### src/rtl/lsu_mem_ctrl.sv
// lsu_mem_ctrl: LSU data-memory initiator. It takes one load/store at a
// time and drives the byte-lane RAM port. Misaligned H/W accesses become
// LBU/SB byte beats. Load data comes back reassembled and extended.
// Optional macro MISALIGN_TRAP_EN: misaligned H/W requests are not split.
// They return resp_err instead.
// Ports: clk, rst (sync, active-high); req_* valid/ready request in;
// resp_* valid/ready response out; mem_* RAM port (rdata is combinational).
module lsu_mem_ctrl #(
  parameter int ADDR_W = 32,
  parameter int DATA_W = 32
) (
  input  logic              clk,
  input  logic              rst,
  input  logic              req_valid,
  output logic              req_ready,
  input  logic              req_we,
  input  logic [2:0]        req_func3,
  input  logic [ADDR_W-1:0] req_addr,
  input  logic [DATA_W-1:0] req_wdata,
  output logic              resp_valid,
  input  logic              resp_ready,
  output logic [DATA_W-1:0] resp_data,
  output logic              resp_err,
  output logic              mem_we,
  output logic [2:0]        mem_func3,
  output logic [ADDR_W-1:0] mem_address,
  output logic [DATA_W-1:0] mem_wdata,
  input  logic [DATA_W-1:0] mem_rdata
);

  typedef enum logic [1:0] {
    IDLE,
    ACCESS,
    RESP
  } state_t;

  state_t state, state_nx;

  logic              r_we;
  logic [2:0]        r_func3;
  logic [ADDR_W-1:0] r_addr;
  logic [DATA_W-1:0] r_wdata;
  logic [DATA_W-1:0] data_q;
  logic              err_q;

  logic illegal;
  logic misal;
  logic reject;
  logic last_beat;

  assign illegal = (req_func3[1:0] == 2'b11)
                 | (req_we & req_func3[2]);
  assign misal = ((req_func3[1:0] == 2'b01) & req_addr[0])
               | ((req_func3[1:0] == 2'b10) & (|req_addr[1:0]));

`ifdef MISALIGN_TRAP_EN
  assign reject    = illegal | misal;
  assign last_beat = 1'b1;
`else
  logic              split_q;
  logic [1:0]        cnt;
  logic [1:0]        last;
  logic [23:0]       buf_q;
  logic [7:0]        wbyte;
  logic [DATA_W-1:0] asm_data;

  assign reject    = illegal;
  assign last_beat = !split_q || (cnt == last);

  always_comb begin
    unique case (cnt)
      2'd0:    wbyte = r_wdata[7:0];
      2'd1:    wbyte = r_wdata[15:8];
      2'd2:    wbyte = r_wdata[23:16];
      default: wbyte = r_wdata[31:24];
    endcase
  end

  // The final byte arrives on mem_rdata during the last beat. It is
  // merged here so the result lands in data_q on that same edge.
  always_comb begin
    if (last == 2'd1)
      asm_data = {{16{~r_func3[2] & mem_rdata[7]}},
                  mem_rdata[7:0], buf_q[7:0]};
    else
      asm_data = {mem_rdata[7:0], buf_q};
  end
`endif

  always_ff @(posedge clk) begin
    if (rst) state <= IDLE;
    else     state <= state_nx;
  end

  always_comb begin
    state_nx = state;
    unique case (state)
      IDLE:    if (req_valid) state_nx = reject ? RESP : ACCESS;
      ACCESS:  if (last_beat) state_nx = RESP;
      RESP:    if (resp_ready) state_nx = IDLE;
      default: state_nx = IDLE;
    endcase
  end

  always_comb begin
    req_ready   = (state == IDLE);
    resp_valid  = (state == RESP);
    resp_data   = data_q;
    resp_err    = err_q;
    mem_we      = 1'b0;
    mem_func3   = '0;
    mem_address = '0;
    mem_wdata   = '0;
    if (state == ACCESS) begin
      // A reset edge that lands on a store beat must not commit it.
      mem_we = r_we & ~rst;
`ifdef MISALIGN_TRAP_EN
      mem_address = r_addr;
      mem_func3   = r_func3;
      mem_wdata   = r_wdata;
`else
      if (split_q) begin
        mem_address = r_addr + ADDR_W'(cnt);
        mem_func3   = 3'b100;
        mem_wdata   = {{(DATA_W-8){1'b0}}, wbyte};
      end else begin
        mem_address = r_addr;
        mem_func3   = r_func3;
        mem_wdata   = r_wdata;
      end
`endif
    end
  end

  always_ff @(posedge clk) begin
    if (rst) begin
      r_we    <= 1'b0;
      r_func3 <= '0;
      r_addr  <= '0;
      r_wdata <= '0;
      data_q  <= '0;
      err_q   <= 1'b0;
`ifndef MISALIGN_TRAP_EN
      split_q <= 1'b0;
      cnt     <= '0;
      last    <= '0;
      buf_q   <= '0;
`endif
    end else begin
      unique case (state)
        IDLE: begin
          if (req_valid) begin
            r_we    <= req_we;
            r_func3 <= req_func3;
            r_addr  <= req_addr;
            r_wdata <= req_wdata;
            data_q  <= '0;
            err_q   <= reject;
`ifndef MISALIGN_TRAP_EN
            split_q <= misal;
            cnt     <= '0;
            last    <= req_func3[1] ? 2'd3 : 2'd1;
`endif
          end
        end
        ACCESS: begin
`ifdef MISALIGN_TRAP_EN
          if (!r_we) data_q <= mem_rdata;
`else
          if (!split_q) begin
            if (!r_we) data_q <= mem_rdata;
          end else begin
            cnt <= cnt + 2'd1;
            if (!r_we) begin
              unique case (cnt)
                2'd0:    buf_q[7:0]   <= mem_rdata[7:0];
                2'd1:    buf_q[15:8]  <= mem_rdata[7:0];
                2'd2:    buf_q[23:16] <= mem_rdata[7:0];
                default: ;
              endcase
              if (cnt == last) data_q <= asm_data;
            end
          end
`endif
        end
        default: ;
      endcase
    end
  end

endmodule

### config.mk
export PLATFORM = ihp-sg13g2
export DESIGN_NAME = lsu_mem_ctrl
export DESIGN_NICKNAME = d
export VERILOG_FILES = /design/src/rtl/lsu_mem_ctrl.sv
export SDC_FILE = /design/constraint.sdc
export NUM_CORES = 1
export LEC_CHECK = 0
export BUFFER_PORTS_ARGS = -buffer_cell sg13g2_buf_2
export CORE_ASPECT_RATIO = 0.7
export CORE_MARGIN = 35
export CORE_UTILIZATION = 24
export DETAILED_ROUTE_END_ITERATION = 8
export GPL_ROUTABILITY_DRIVEN = 1
export GPL_TIMING_DRIVEN = 0
export PLACE_DENSITY = 0.51
export SLEW_MARGIN = 0
export SYNTH_ARGS = -nofsm -noshare
export SYNTH_HDL_FRONTEND = slang
export SYNTH_SLANG_ARGS = --single-unit
export TNS_END_PERCENT = 1
### constraint.sdc
create_clock -name clk -period 1.35 [get_ports clk]
set_clock_uncertainty 0.15 [all_clocks]
set_input_delay 0 -clock clk [delete_from_list [all_inputs] [get_ports clk]]
set_output_delay 0 -clock clk [all_outputs]
set_load 0.02 [all_outputs]
==> results of run 1 <==
[area by class of cell]
type                       count  area [sq um]
fill                        3473         33100
sequential                   131          6430
buffer                        91          1260
multi-input combinational    673          6770
timing repair buffer         398          5640
clock buffer                  49          2220
inverter                      16          88.9
tie                          131           951
clock inverter                 3          16.3
[power groups by stage]
stage	Sequential [uW]	Clock (uW)	Combinational (uW)
floorplan	5670	0	678
global placement	5670	0	1120
detailed placement	5680	0	1200
CTS	5650	7180	1670
global route	5670	7380	1880
finish	5650	7120	1730
[stage by stage]
| stage | setup TNS (ns) | instances | power (uW) | instance area (sq um) | util |
|---|---|---|---|---|---|
| after floorplan | -0.0217 | 1047 | 6350 | 14900 | - |
| after global placement | -15.65 | 1245 | 6790 | 16700 | 0.295 |
| after detailed placement | -69.20 | 1311 | 6870 | 17200 | 0.304 |
| after CTS | -22.81 | 1481 | 14500 | 22700 | 0.401 |
| after global routing | -32.07 | 1492 | 14900 | 23400 | 0.414 |
| final | -20.21 | 1492 | 14500 | 23400 | 0.414 |
[sequential cells by signal (all words and copies together) (netlist names)]
signal / count
r_we: 1
r_func3: 3
last: 1
resp_data: 32
split_q: 1
r_wdata: 32
r_addr: 32
state: 2
cnt: 2
buf_q: 24
resp_err: 1
[cells by family (layout without fill, tap and decap cells)]
| group | count (synthesis) | in the layout | share of synthesized area |
|---|---|---|---|
| AO/OA/AOI/OAI | 192 | 192 | 0.130 |
| other | 1 | 131 | 0.000521 |
| AND/OR/NAND/NOR | 406 | 406 | 0.243 |
| multiplexers | 49 | 49 | 0.0638 |
| flip-flops | 131 | 131 | 0.461 |
| buffers and inverters | 112 | 557 | 0.0752 |
| XOR/XNOR | 26 | 26 | 0.0271 |
[cell usage in the layout, fill, tap and decap left out, types with 15 or more instances in the layout]
| master | instances |
|---|---|
| sg13g2_inv_1 | 18 |
| sg13g2_and2_1 | 44 |
| sg13g2_dlygate4sd3_1 | 105 |
| sg13g2_buf_2 | 198 |
| sg13g2_buf_16 | 71 |
| sg13g2_o21ai_1 | 36 |
| sg13g2_nand3_1 | 30 |
| sg13g2_a22oi_1 | 26 |
| sg13g2_nor3_2 | 16 |
| sg13g2_nand2_1 | 187 |
| sg13g2_buf_4 | 15 |
| sg13g2_nor2_1 | 36 |
| sg13g2_nand2b_1 | 20 |
| sg13g2_mux2_1 | 48 |
| sg13g2_tiehi | 131 |
| sg13g2_a21oi_1 | 111 |
| sg13g2_buf_1 | 82 |
| sg13g2_dfrbpq_1 | 122 |
| sg13g2_xnor2_1 | 21 |
| sg13g2_buf_8 | 67 |
[timing repair]
action	4_1_cts	5_1_grt
resized for setup	197	90
endpoints found under the hold margin	127	0
hold buffers	105	0
pin swaps	60	28
endpoints found under the setup margin	177	181
setup buffers	17	12
[worst max-delay path: cells and delay by family (launching register included)]
| family | cells | cell delay (ns) |
|---|---|---|
| flops | 1 | 0.20 |
| simple gates | 3 | 0.42 |
| compound gates | 2 | 0.17 |
| buf+inv | 6 | 0.51 |
[layer usage]
metal / global-route usage / vias to the layer above
Metal1: - / 4225
Metal2: 0.147 / 3680
Metal3: 0.115 / 99
Metal4: 0.00113 / 0
Metal5: 0 / -
[worst paths after layout]
check,startpoint,to,slack [ns],depth (start not counted)
max,cnt[0]$_SDFFE_PP0P_,mem_address[30],-0.40,11
min,req_wdata[13],r_wdata[13]$_SDFFE_PP0P_,0.11,4
max reg2reg,state[0]$_SDFFE_PP0P_,resp_data[12]$_SDFFE_PP0P_,-0.22,13
min reg2reg,r_wdata[0]$_SDFFE_PP0P_,r_wdata[0]$_SDFFE_PP0P_,0.15,2
==> flow_results.org, run 1 <==
** Drt
- In the detailed route, the total length drawn on Metal4 is 732 microns.
- Number of detailed-route iterations in the first pass :: 4
- Wires add up to 50100 microns.
- Dividing the detail-routed wire length by the instance count gives 33.6 microns.
- Count of unresolved DRC violations after routing :: 0
- Final antenna-violating net count :: 0
- Wire length on Metal3 :: 23800 microns
- The first routing iteration left 374 violations.
- After detailed routing, no signal wire sits above Metal4.
- Detailed-route vias per instance :: 5.36
- Metal2 layer wirelength in the final routing :: 25500 microns
- Via Count :: 8004

** Clocking
- Clock slew at reported path FFs :: 0.02 ns
- Clock latency on the worst-skew pair :: 0.29 ns
- CTS tree :: done
- Inserted Clock Buffers :: 49
- For this design, the sink count on the clock tree is 131.
- The H-tree was split into 5 levels.
- Library cell used as clock root buffer :: sg13g2_buf_16
- Buffer levels on the longest clock path :: 3

** GRT
- Global-route total usage across every layer :: 0.0651
- Number of antenna violations at the first check in global routing :: 0
- Largest net degree at the start of global routing :: 17
- The first global-routing pass estimated 69400 microns of wire.
- Global routing finished with a remaining overflow of 0.
- The number of global-route vias before repair is 8524.

** Die
- Total number of tap cells :: 0
- Floorplan die height :: 272 microns
- Measured along the x axis, the die boundary spans 358 microns.
- Total I/O pin count :: 207
- Placement row count :: 52
- For this configuration, the core starts out at a cell density of 0.247.
- The region available for standard cell placement spans 56500 sq um.
- Floorplan die area :: 97200 sq um

** Logic synthesis
- After synthesis, the cell types taking the most area are sg13g2_dfrbpq_1 (46%), sg13g2_nand2_1 (9.9%), sg13g2_a21oi_1 (8.1%).
- After synthesis the cells add up to 13900 sq um.
- After synthesis the netlist holds a flip-flop and latch count of 131.
- By count the netlist is led by sg13g2_nand2_1 (190), sg13g2_dfrbpq_1 (131), sg13g2_a21oi_1 (125), sg13g2_buf_1 (59), sg13g2_nor2_1 (50).
- Portion of synthesized cell area occupied by the leading cell type :: 0.461
- Synthesis Warnings :: 1
- A synthesized cell averages 15.2 sq um.
- The share of the Yosys chip area taken by registers is 0.461.
- In the synthesized netlist, the number of instances is 917.
- Most used flip-flop cell after synthesis :: sg13g2_dfrbpq_1
- Synth cell types :: 34
- Most frequent cell after synthesis :: sg13g2_nand2_1
- sg13g2_dfrbpq_1 takes more of the synthesized area than any other cell.

** Pwr
- For this design the static power due to leakage is 2.29 uW.
- Peak ir drop on the vdd network :: 13.2 mV
- Cell internal power dissipation :: 11700 uW
- Part of the total power dissipated in sequential elements :: 0.389
- For this design the ratio of total power to cell area is 620 nW/um^2.
- Combinational share of power :: 0.119
- Switching share of power :: 0.192
- Switching component of the power :: 2780 uW
- The share of total power dissipated in the clock network is 0.491.

** Timing
- For this run, the top clock speed supported by timing is 0.571 GHz.
- In the finished design, the share of the clock period the worst path needs comes to 1.30.
- Transition time at the pin with the least slew margin :: 0.294 ns
- Number of max-fanout violations in the final report :: 1
- Setup repair after global routing could not meet its margin everywhere.
- Relative slew slack :: 0.883
- Setup-violating endpoint count in the final report :: 110
- The hold violation count in the final report is 0.
- The final number of max-transition violations came to 0.
- Fin crit period :: 1.75 ns
- Hold timing on the final database bottoms out at a slack of 0.111 ns.
- PnR worst setup slack :: -0.401 ns

** Finish
- Share of cells above drive strength 1 :: 0.285
- The area growth from synthesis to layout is 67.8%.
- Net count, final :: 1595
- Antenna cells :: 0

** Job
- Number of max-cap violations :: 0

** Placed design
- Timing analysis after detailed placement gives a worst setup slack of -0.828 ns.
- Port buffering added 198 buffers.
- The HPWL after detailed placement is 39800 microns.
- Routability cong. :: 0.551

** Run status
- Outcome :: finished with violations
- The checks that failed: max-fanout violations, negative setup slack.

** Setup path
- Cell with the biggest individual delay on the critical path :: sg13g2_dfrbpq_2
- STA classifies the critical path endpoint as a primary output.
- Critical-path maximum fanout :: 5
- Sort of element at the start of the critical path :: register
- Largest incremental delay on the critical path :: 0.20 ns
- The critical path is of the register to primary output type.
- At the worst endpoint, the required time is 1.20 ns.
- For the worst setup path, the data arrival time is 1.60 ns.
- The signal on the critical path passes through buf_16 > and3_1 > buf_1 > buf_1 > buf_1 > buf_1 > a21oi_1 > nor4_1 > nand2b_1 > a21oi_2 > buf_2.
- Most prevalent standard cell on the critical path :: sg13g2_buf_1

** Hold path
- Worst hold path class :: primary input to register
Note: power is estimated with default switching activity, not from simulation.
==> inputs of run 2 (changes only) <==
- ABC_AREA: not set -> 1
- PLACE_DENSITY: 0.51 -> 0.52
==> run 2 against run 1 <==
Compared with the run above:
- the run still ends with max-fanout violations, negative setup slack unresolved
- synthesized cell count shrank 2.4%
- wire length is 5.2% lower
- flip-flop and latch count unchanged
- setup slack got worse by 0.14 ns
- design area fell by 13%
- critical path depth is 1 higher
- sequential power increased by 2%
==> flow_results.org, run 2 <==
** Logic synthesis
- Most used flip-flop cell after synthesis :: sg13g2_dfrbpq_1
- The commonest cells after synthesis are sg13g2_o21ai_1 (168), sg13g2_a21oi_1 (147), sg13g2_dfrbpq_1 (131), sg13g2_inv_1 (125), sg13g2_nor2_1 (69).
- Portion of synthesized cell area occupied by the leading cell type :: 0.504
- Post-synthesis sequential area ratio :: 0.504
- Instance count of the mapped netlist :: 895
- Of all cell types, the one taking the most synthesized area is sg13g2_dfrbpq_1.
- Most frequent cell after synthesis :: sg13g2_o21ai_1
- Sorting the synthesized cells by area gives the leading types as sg13g2_dfrbpq_1 (50%), sg13g2_o21ai_1 (12%), sg13g2_a21oi_1 (10%).
- A synthesized cell averages 14.2 sq um.
- The cell area that synthesis handed to floorplanning was 12700 sq um.
- The synthesized netlist contains 29 unique library cells.
- For this run, the number of Yosys warnings is 1.
- Number of synthesized register bits :: 131

** Finish
- The repair_antennas step left the layout with diodes totalling 0.
- Across the whole layout, storage elements account for 6420 sq um.
- Share of cells above drive strength 1 :: 0.277
- Layout overhead on the synthesized area :: 59.4%
- Counting the fill cells in the layout gives 3353.
- Fraction of the core area covered by cells at the end of the flow :: 0.391
- Net count, final :: 1565
- After routing the design area is 20300 sq um.
- The library cells used most frequently in the layout, excluding fill and tap cells, are sg13g2_buf_2 (231), sg13g2_o21ai_1 (168), sg13g2_a21oi_1 (138).
- Most common cell after layout, fill and taps aside :: sg13g2_buf_2
- Multi-input gate area in the final layout :: 5260 sq um

** Setup path
- Sort of element at the start of the critical path :: register
- STA puts the critical path data arrival time at 1.75 ns.
- Critical Path Source :: cnt[0]$_SDFFE_PP0P_
- The number of cells on the worst reg-to-reg path is 11.
- Of all nets on the critical path, the largest fanout is 5.
- Reg2reg end :: resp_data[31]$_SDFFE_PP0P_
- Data on the critical path is required at its endpoint by 1.20 ns.
- Category of the critical setup timing path :: register to primary output
- Start of the worst register-to-register path :: cnt[0]$_SDFFE_PP0P_
- The most critical setup path has its endpoint at mem_address[30].
- Worst reg2reg setup slack :: -0.18 ns
- The worst setup path is captured at a primary output.

** Pwr
- Pwr Density :: 612 nW/um^2
- The worst-case IR drop observed on VDD is 16.4 mV.
- Leakage :: 2.12 uW

** Drt
- The routed layout has 7801 vias.
- Final antenna-violating net count :: 0
- Summed over all nets, wire length on Metal3 after detailed routing comes to 22100 microns.
- The final layout contains routed wiring with a total length of 47500 microns.
- The pre-antenna-repair detailed-routing pass consisted of 5 iterations.
- DR WL Metal4 :: 608 microns
- For this block, the initial DRC count from the detailed router was 279.
- Detailed-route vias per instance :: 5.34
- Metal2 layer wirelength in the final routing :: 24700 microns
- Count of unresolved DRC violations after routing :: 0
- WL/cell :: 32.5 microns

** Hold path
- The min-delay analysis places its worst path in the category primary input to register.

** Clocking
- The number of clock buffers added by TritonCTS is 49.
- Buffer levels on the longest clock path :: 3
- Total clock sinks :: 131
- Library cell used as clock root buffer :: sg13g2_buf_8
- Clock latency on the worst-skew pair, taken at its later pin, is 0.37 ns.
- Clock slew at reported path FFs :: 0.03 ns
- The H-tree was split into 5 levels.
- CTS tree :: done

** Die
- Floorplan Core Area :: 52000 sq um
- Floorplan die area :: 90700 sq um
- During I/O placement, the number of pins put on the boundary was 207.
- Placement row count :: 50
- The initial utilization of the core area, before any placement, comes to 0.245.
- The flow inserted 0 tap cells.
- Width of the die :: 345 microns
- The die is 263 microns tall.

** Timing
- Transition time at the pin with the least slew margin :: 0.275 ns
- Static timing analysis puts the maximum clock frequency at 0.528 GHz.
- Subtracting the final worst setup slack from the clock period gives 1.90 ns.
- Relative slew slack :: 0.890
- The hold violation count in the final report was 0.
- The max-fanout violation count came to 1.
- Fin. max-slew vios :: 0
- Setup repair after global routing could not meet its margin everywhere.
- Setup-violating endpoint count in the final report :: 112
- Dividing the final minimum period by the clock period gives 1.40.
- PnR worst setup slack :: -0.545 ns

** GRT
- Largest net degree at the start of global routing :: 17
- In the global route stage, overall resource usage came out at 0.0673.
- Vias in the first global route :: 8436
- Number of antenna violations at the first check in global routing :: 0
- Wire length of the first global-routing pass :: 67000 microns
- For this run the aggregate overflow at the end of global routing stands at 0.

** Placed design
- At the end of routability-driven placement, the weighted congestion stood at 0.556.
- OpenSTA, run right after detailed placement, puts the worst setup slack at -0.782 ns.
- Dpl cell area :: 16000 sq um
- HPWL Detailed :: 38600 microns
- Buffers on Ports :: 205

** Run status
- Outcome :: finished with violations
- Violated checks :: max-fanout violations, negative setup slack

** Job
- Max-cap violations in this run came to 0.
[run 2: routing by layer]
layer,GRT usage,part of all wire,vias up
Metal5,0,0.00015,-
Metal3,0.116,0.47,103
Metal1,-,-,4120
Metal2,0.155,0.52,3576
Metal4,0.00157,0.013,2
[run 2: report_power, final]
group          switching [uW]  internal (uW)
Sequential                116           5660
Clock                    1500           3520
Combinational             911            723
[run 2: worst min-delay path by stage]
stage	end	cells after the start	slack, ns	start
after floorplan	last[0]$_SDFFE_PP0P_	1	-0.1	rst
after global placement	state[0]$_SDFFE_PP0P_	2	0.03	rst
after detailed placement	state[0]$_SDFFE_PP0P_	2	0.04	rst
after CTS	r_addr[17]$_SDFFE_PP0P_	4	0.01	req_addr[17]
after global routing	r_addr[3]$_SDFFE_PP0P_	4	0.01	req_addr[3]
final	r_addr[25]$_SDFFE_PP0P_	4	0.05	req_addr[25]
[run 2: final cells by class]
type | instances | share of cell area
flip-flops and latches | 131 | 0.316
repair buffers | 387 | 0.230
tie cells | 131 | 0.0468
inverters | 125 | 0.0347
clock buffers | 49 | 0.0741
plain buffers | 68 | 0.0378
multi-input cells | 568 | 0.259
clock inverters | 3 | 0.000804
[run 2: cell families (layout without fill, tap and decap cells)]
| kind of cell | count (synthesis) | in the layout | synth area share |
|---|---|---|---|
| compound gates | 348 | 348 | 0.253 |
| xor+xnor | 2 | 2 | 0.00228 |
| buf+inv | 195 | 632 | 0.0992 |
| flops | 131 | 131 | 0.504 |
| other cells | 1 | 131 | 0.000570 |
| simple gates | 218 | 218 | 0.141 |
[run 2: worst max-delay path, cell delays in order (launching register included)]
cell and delay (ns):
sg13g2_dfrbpq_2 0.19, sg13g2_buf_8 0.08, sg13g2_nand2_2 0.04, sg13g2_o21ai_1 0.09, sg13g2_buf_2 0.11, sg13g2_nand3_1 0.12, sg13g2_nor3_2 0.13, sg13g2_nand3_1 0.12
sg13g2_buf_4 0.12, sg13g2_nor3_2 0.09, sg13g2_o21ai_1 0.08, sg13g2_nor2b_1 0.08, sg13g2_buf_2 0.12
[run 2: what timing repair did]
| action | 4_1_cts | 5_1_grt |
|---|---|---|
| setup buffers | 16 | 1 |
| endpoints found under the setup margin | 198 | 189 |
| endpoints found under the hold margin | 131 | 4 |
| hold buffers | 104 | 1 |
| gates resized for setup | 147 | 63 |
| pin swaps | 8 | 13 |
[run 2: per-stage QoR]
stage | setup TNS (ns) | hold WS (ns) | cells | total power (uW)
floorplan | -1.26 | -0.0973 | 1025 | 6430
global placement | -57.70 | 0.0281 | 1230 | 6980
detailed placement | -88.83 | 0.0374 | 1290 | 7060
CTS | -37.67 | 0.0108 | 1460 | 12500
global route | -40.84 | 0.0147 | 1462 | 12900
finish | -25.44 | 0.0462 | 1462 | 12400
==> inputs of run 3 (changes only) <==
- CTS_BUF_LIST: not set -> sg13g2_buf_8
- RECOVER_POWER: not set -> 25
==> run 3 against run 2 <==
Compared with the run above:
- the run still ends with max-fanout violations, negative setup slack unresolved
- highest routed layer is now Metal4
- sequential power about the same
- final cell count about the same
- largest power group unchanged
- wire length shrank 0.36%
- clock-buffer cell count unchanged
==> flow_results.org, run 3 (synthesized netlist as in run 2, its figures left out) <==
** Pwr
- Cell internal power was estimated by the tool at 9020 uW.
- The share of total power dissipated in sequential elements is 0.507.
- Summed over all nets, the switching power comes to 2380 uW.
- Of the total power, the share spent switching nets is 0.209.
- Combinational share of power :: 0.141
- Pwr Density :: 572 nW/um^2
- Clock share of power :: 0.352
- Leakage :: 2.13 uW
- Peak ir drop on the vdd network :: 16.5 mV

** Placed design
- Buffers on Ports :: 205
- The congestion estimate from routability-driven global placement came to 0.556.
- The wire-length estimate of the detail-placed layout is 38600 microns.
- Prior to clock tree synthesis, the placed netlist has a worst setup slack of -0.782 ns.
- Dpl cell area :: 16000 sq um

** Finish
- Total of fill cells in the finished design :: 3381
- Sequential cell area in the final layout :: 6420 sq um
- The final layout contains 1566 nets.
- Summing all non-filler instances in the final layout gives an area of 19900 sq um.
- Of the cells placed in the final design, the portion with a size suffix greater than 1 is 0.256.
- Fraction of the core area covered by cells at the end of the flow :: 0.383
- Relative to the synthesized area, the layout overhead comes to 56.5%.
- Most used cells in the layout excluding fill and tap cells :: sg13g2_buf_2 (203), sg13g2_o21ai_1 (168), sg13g2_a21oi_1 (135)
- The multi-input combinational cells in the finished layout cover a total of 5270 sq um.
- Leaving out fill and tap cells, the most frequent cell in the layout is sg13g2_buf_2.
- The number of antenna diodes in the final layout is 0.

** Setup path
- On the critical path, the stage with the largest delay is an instance of sg13g2_dfrbpq_2.
- Data on the critical path is required at its endpoint by 1.20 ns.
- Grouping stages by cell kind, the critical path spends the most delay in simple AND/OR/NAND/NOR gates.
- The number of buffers and inverters on the critical path is 4.
- Category of the critical setup timing path :: register to primary output
- Crit path cell chain :: buf_8 > nand2_2 > o21ai_1 > buf_2 > nand3_1 > nor3_2 > nand3_1 > buf_4 > nor3_2 > o21ai_1 > nor2b_1 > buf_2
- Type of destination of the critical path :: primary output
- In this design, the stage delay of the slowest critical-path cell is 0.19 ns.
- Critical-path maximum fanout :: 5
- The worst setup path is launched from a register.
- At the worst endpoint, the arrival time is 1.69 ns.

** Timing
- Setup repair after global routing could not meet its margin everywhere.
- For this run, the top clock speed supported by timing is 0.544 GHz.
- The final number of max-transition violations is 0.
- Relative slew slack :: 0.882
- The hold violation count in the final report came to 0.
- Fin crit period :: 1.84 ns
- For the final routed database, the setup TNS stands at -21.11 ns.
- Setup-violating endpoint count in the final report :: 103
- In the post-route analysis, the smallest setup slack over all paths is -0.490 ns.
- Portion of the clock cycle consumed by the worst path in the final layout :: 1.36
- Number of max-fanout violations in the final report :: 1
- For the pin with the worst max-slew slack, the measured transition is 0.296 ns.

** Die
- The region available for standard cell placement spans 52000 sq um.
- Floorplan die height :: 263 microns
- During tapcell insertion the tool placed 0 well taps.
- Placement row count :: 50
- Pin placement for this block handled 207 I/O pins.
- From left edge to right edge, the die measures 345 microns.
- The die covers 90700 sq um.
- Initial cell density of the core :: 0.245

** Clocking
- Clock tree synthesis inserted a total of 49 buffers.
- Library cell used as clock root buffer :: sg13g2_buf_8
- The tree built by TritonCTS fans out to 131 sinks.
- CTS tree :: done
- Clock slew at reported path FFs :: 0.03 ns
- For the worst-skew pair, the clock arrives at the later sink with an insertion delay of 0.31 ns.
- In this run the number of H-tree levels came out at 5.
- Buffer levels on the longest clock path :: 3

** GRT
- Global-route total usage across every layer :: 0.0672
- The number of global-route vias before repair is 8427.
- After global routing the overflow that remains totals 0.
- Largest net degree at the start of global routing :: 17
- Number of antenna violations at the first check in global routing :: 0
- The first global-routing pass estimated 66900 microns of wire.

** Drt
- Total wirelength of the detailed-routed design :: 47300 microns
- WL/cell :: 32.3 microns
- The pre-antenna-repair detailed-routing pass consisted of 4 iterations.
- Across all layers, the routed design uses 7897 vias.
- The detailed router finished its first iteration with 289 violations.
- Dividing the detail-routed via count by the number of cells gives 5.40.
- The detail route stage leaves a number of antenna-violating nets equal to 0.
- In the routed design, unresolved DRC markers number 0.

** Hold path
- Worst hold path class :: primary input to primary output

** Job
- Number of max-cap violations :: 0

** Run status
- The checks that failed: max-fanout violations, negative setup slack.
- The flow ran to the end, but the final reports show violations.
==> run 3: layout make-up <==
cell class	instances	share of cell area
Inverter	125	0.0352
Clock inverter	3	0.000819
Tie cell	131	0.0477
Clock buffer	49	0.0580
Multi-Input combinational cell	568	0.264
Timing Repair Buffer	388	0.233
Sequential cell	131	0.322
Buffer	68	0.0388
==> run 3: path summary, 6_finish.rpt <==
kind | from | end | slack [ns] | cells after the start
worst max-delay path | cnt[0]$_SDFFE_PP0P_ | mem_address[30] | -0.49 | 12
worst min-delay path | rst | mem_we | 0.08 | 3
worst max register to register | cnt[0]$_SDFFE_PP0P_ | resp_data[6]$_SDFFE_PP0P_ | -0.20 | 11
worst min register to register | buf_q[6]$_SDFFE_PP0P_ | buf_q[6]$_SDFFE_PP0P_ | 0.13 | 2
==> run 3: power by group through the flow <==
| stage | clock (uW) | combinational, uW | sequential, uW |
|---|---|---|---|
| floorplan | 0 | 590 | 5840 |
| global placement | 0 | 1170 | 5810 |
| detailed placement | 0 | 1250 | 5810 |
| CTS | 4060 | 1610 | 5780 |
| global route | 4260 | 1780 | 5800 |
| finish | 4020 | 1610 | 5780 |
==> run 3: layer usage <==
layer	track usage	vias to the layer above	wire, microns
Metal4	0.00157	0	636
Metal2	0.154	3657	24500
Metal5	0	-	0
Metal1	-	4120	-
Metal3	0.117	120	22200
==> run 3: timing repair <==
| item | CTS | global route |
|---|---|---|
| hold buffers | 106 | 0 |
| endpoints found under the setup margin | 198 | 189 |
| setup buffers | 16 | 1 |
| gates resized for setup | 152 | 53 |
| pin swaps | 14 | 15 |
| hold endpoints to repair | 131 | 0 |
==> run 3: worst register-to-register path, stage delays in order (launching register included) <==
cell and delay [ns]:
sg13g2_dfrbpq_2 0.19, sg13g2_buf_8 0.08, sg13g2_buf_2 0.09, sg13g2_xor2_1 0.10, sg13g2_o21ai_1 0.20, sg13g2_nand2_1 0.11, sg13g2_inv_2 0.08, sg13g2_buf_8 0.11
sg13g2_buf_8 0.08, sg13g2_buf_8 0.08, sg13g2_o21ai_1 0.07, sg13g2_a21oi_1 0.08
==> run 3: per-stage QoR <==
stage | hold slack (ns) | power [uW] | instances
floorplan | -0.0973 | 6430 | 1025
global placement | 0.0281 | 6980 | 1230
detailed placement | 0.0374 | 7060 | 1290
CTS | 0.0855 | 11400 | 1462
global route | 0.0802 | 11800 | 1463
finish | 0.0845 | 11400 | 1463
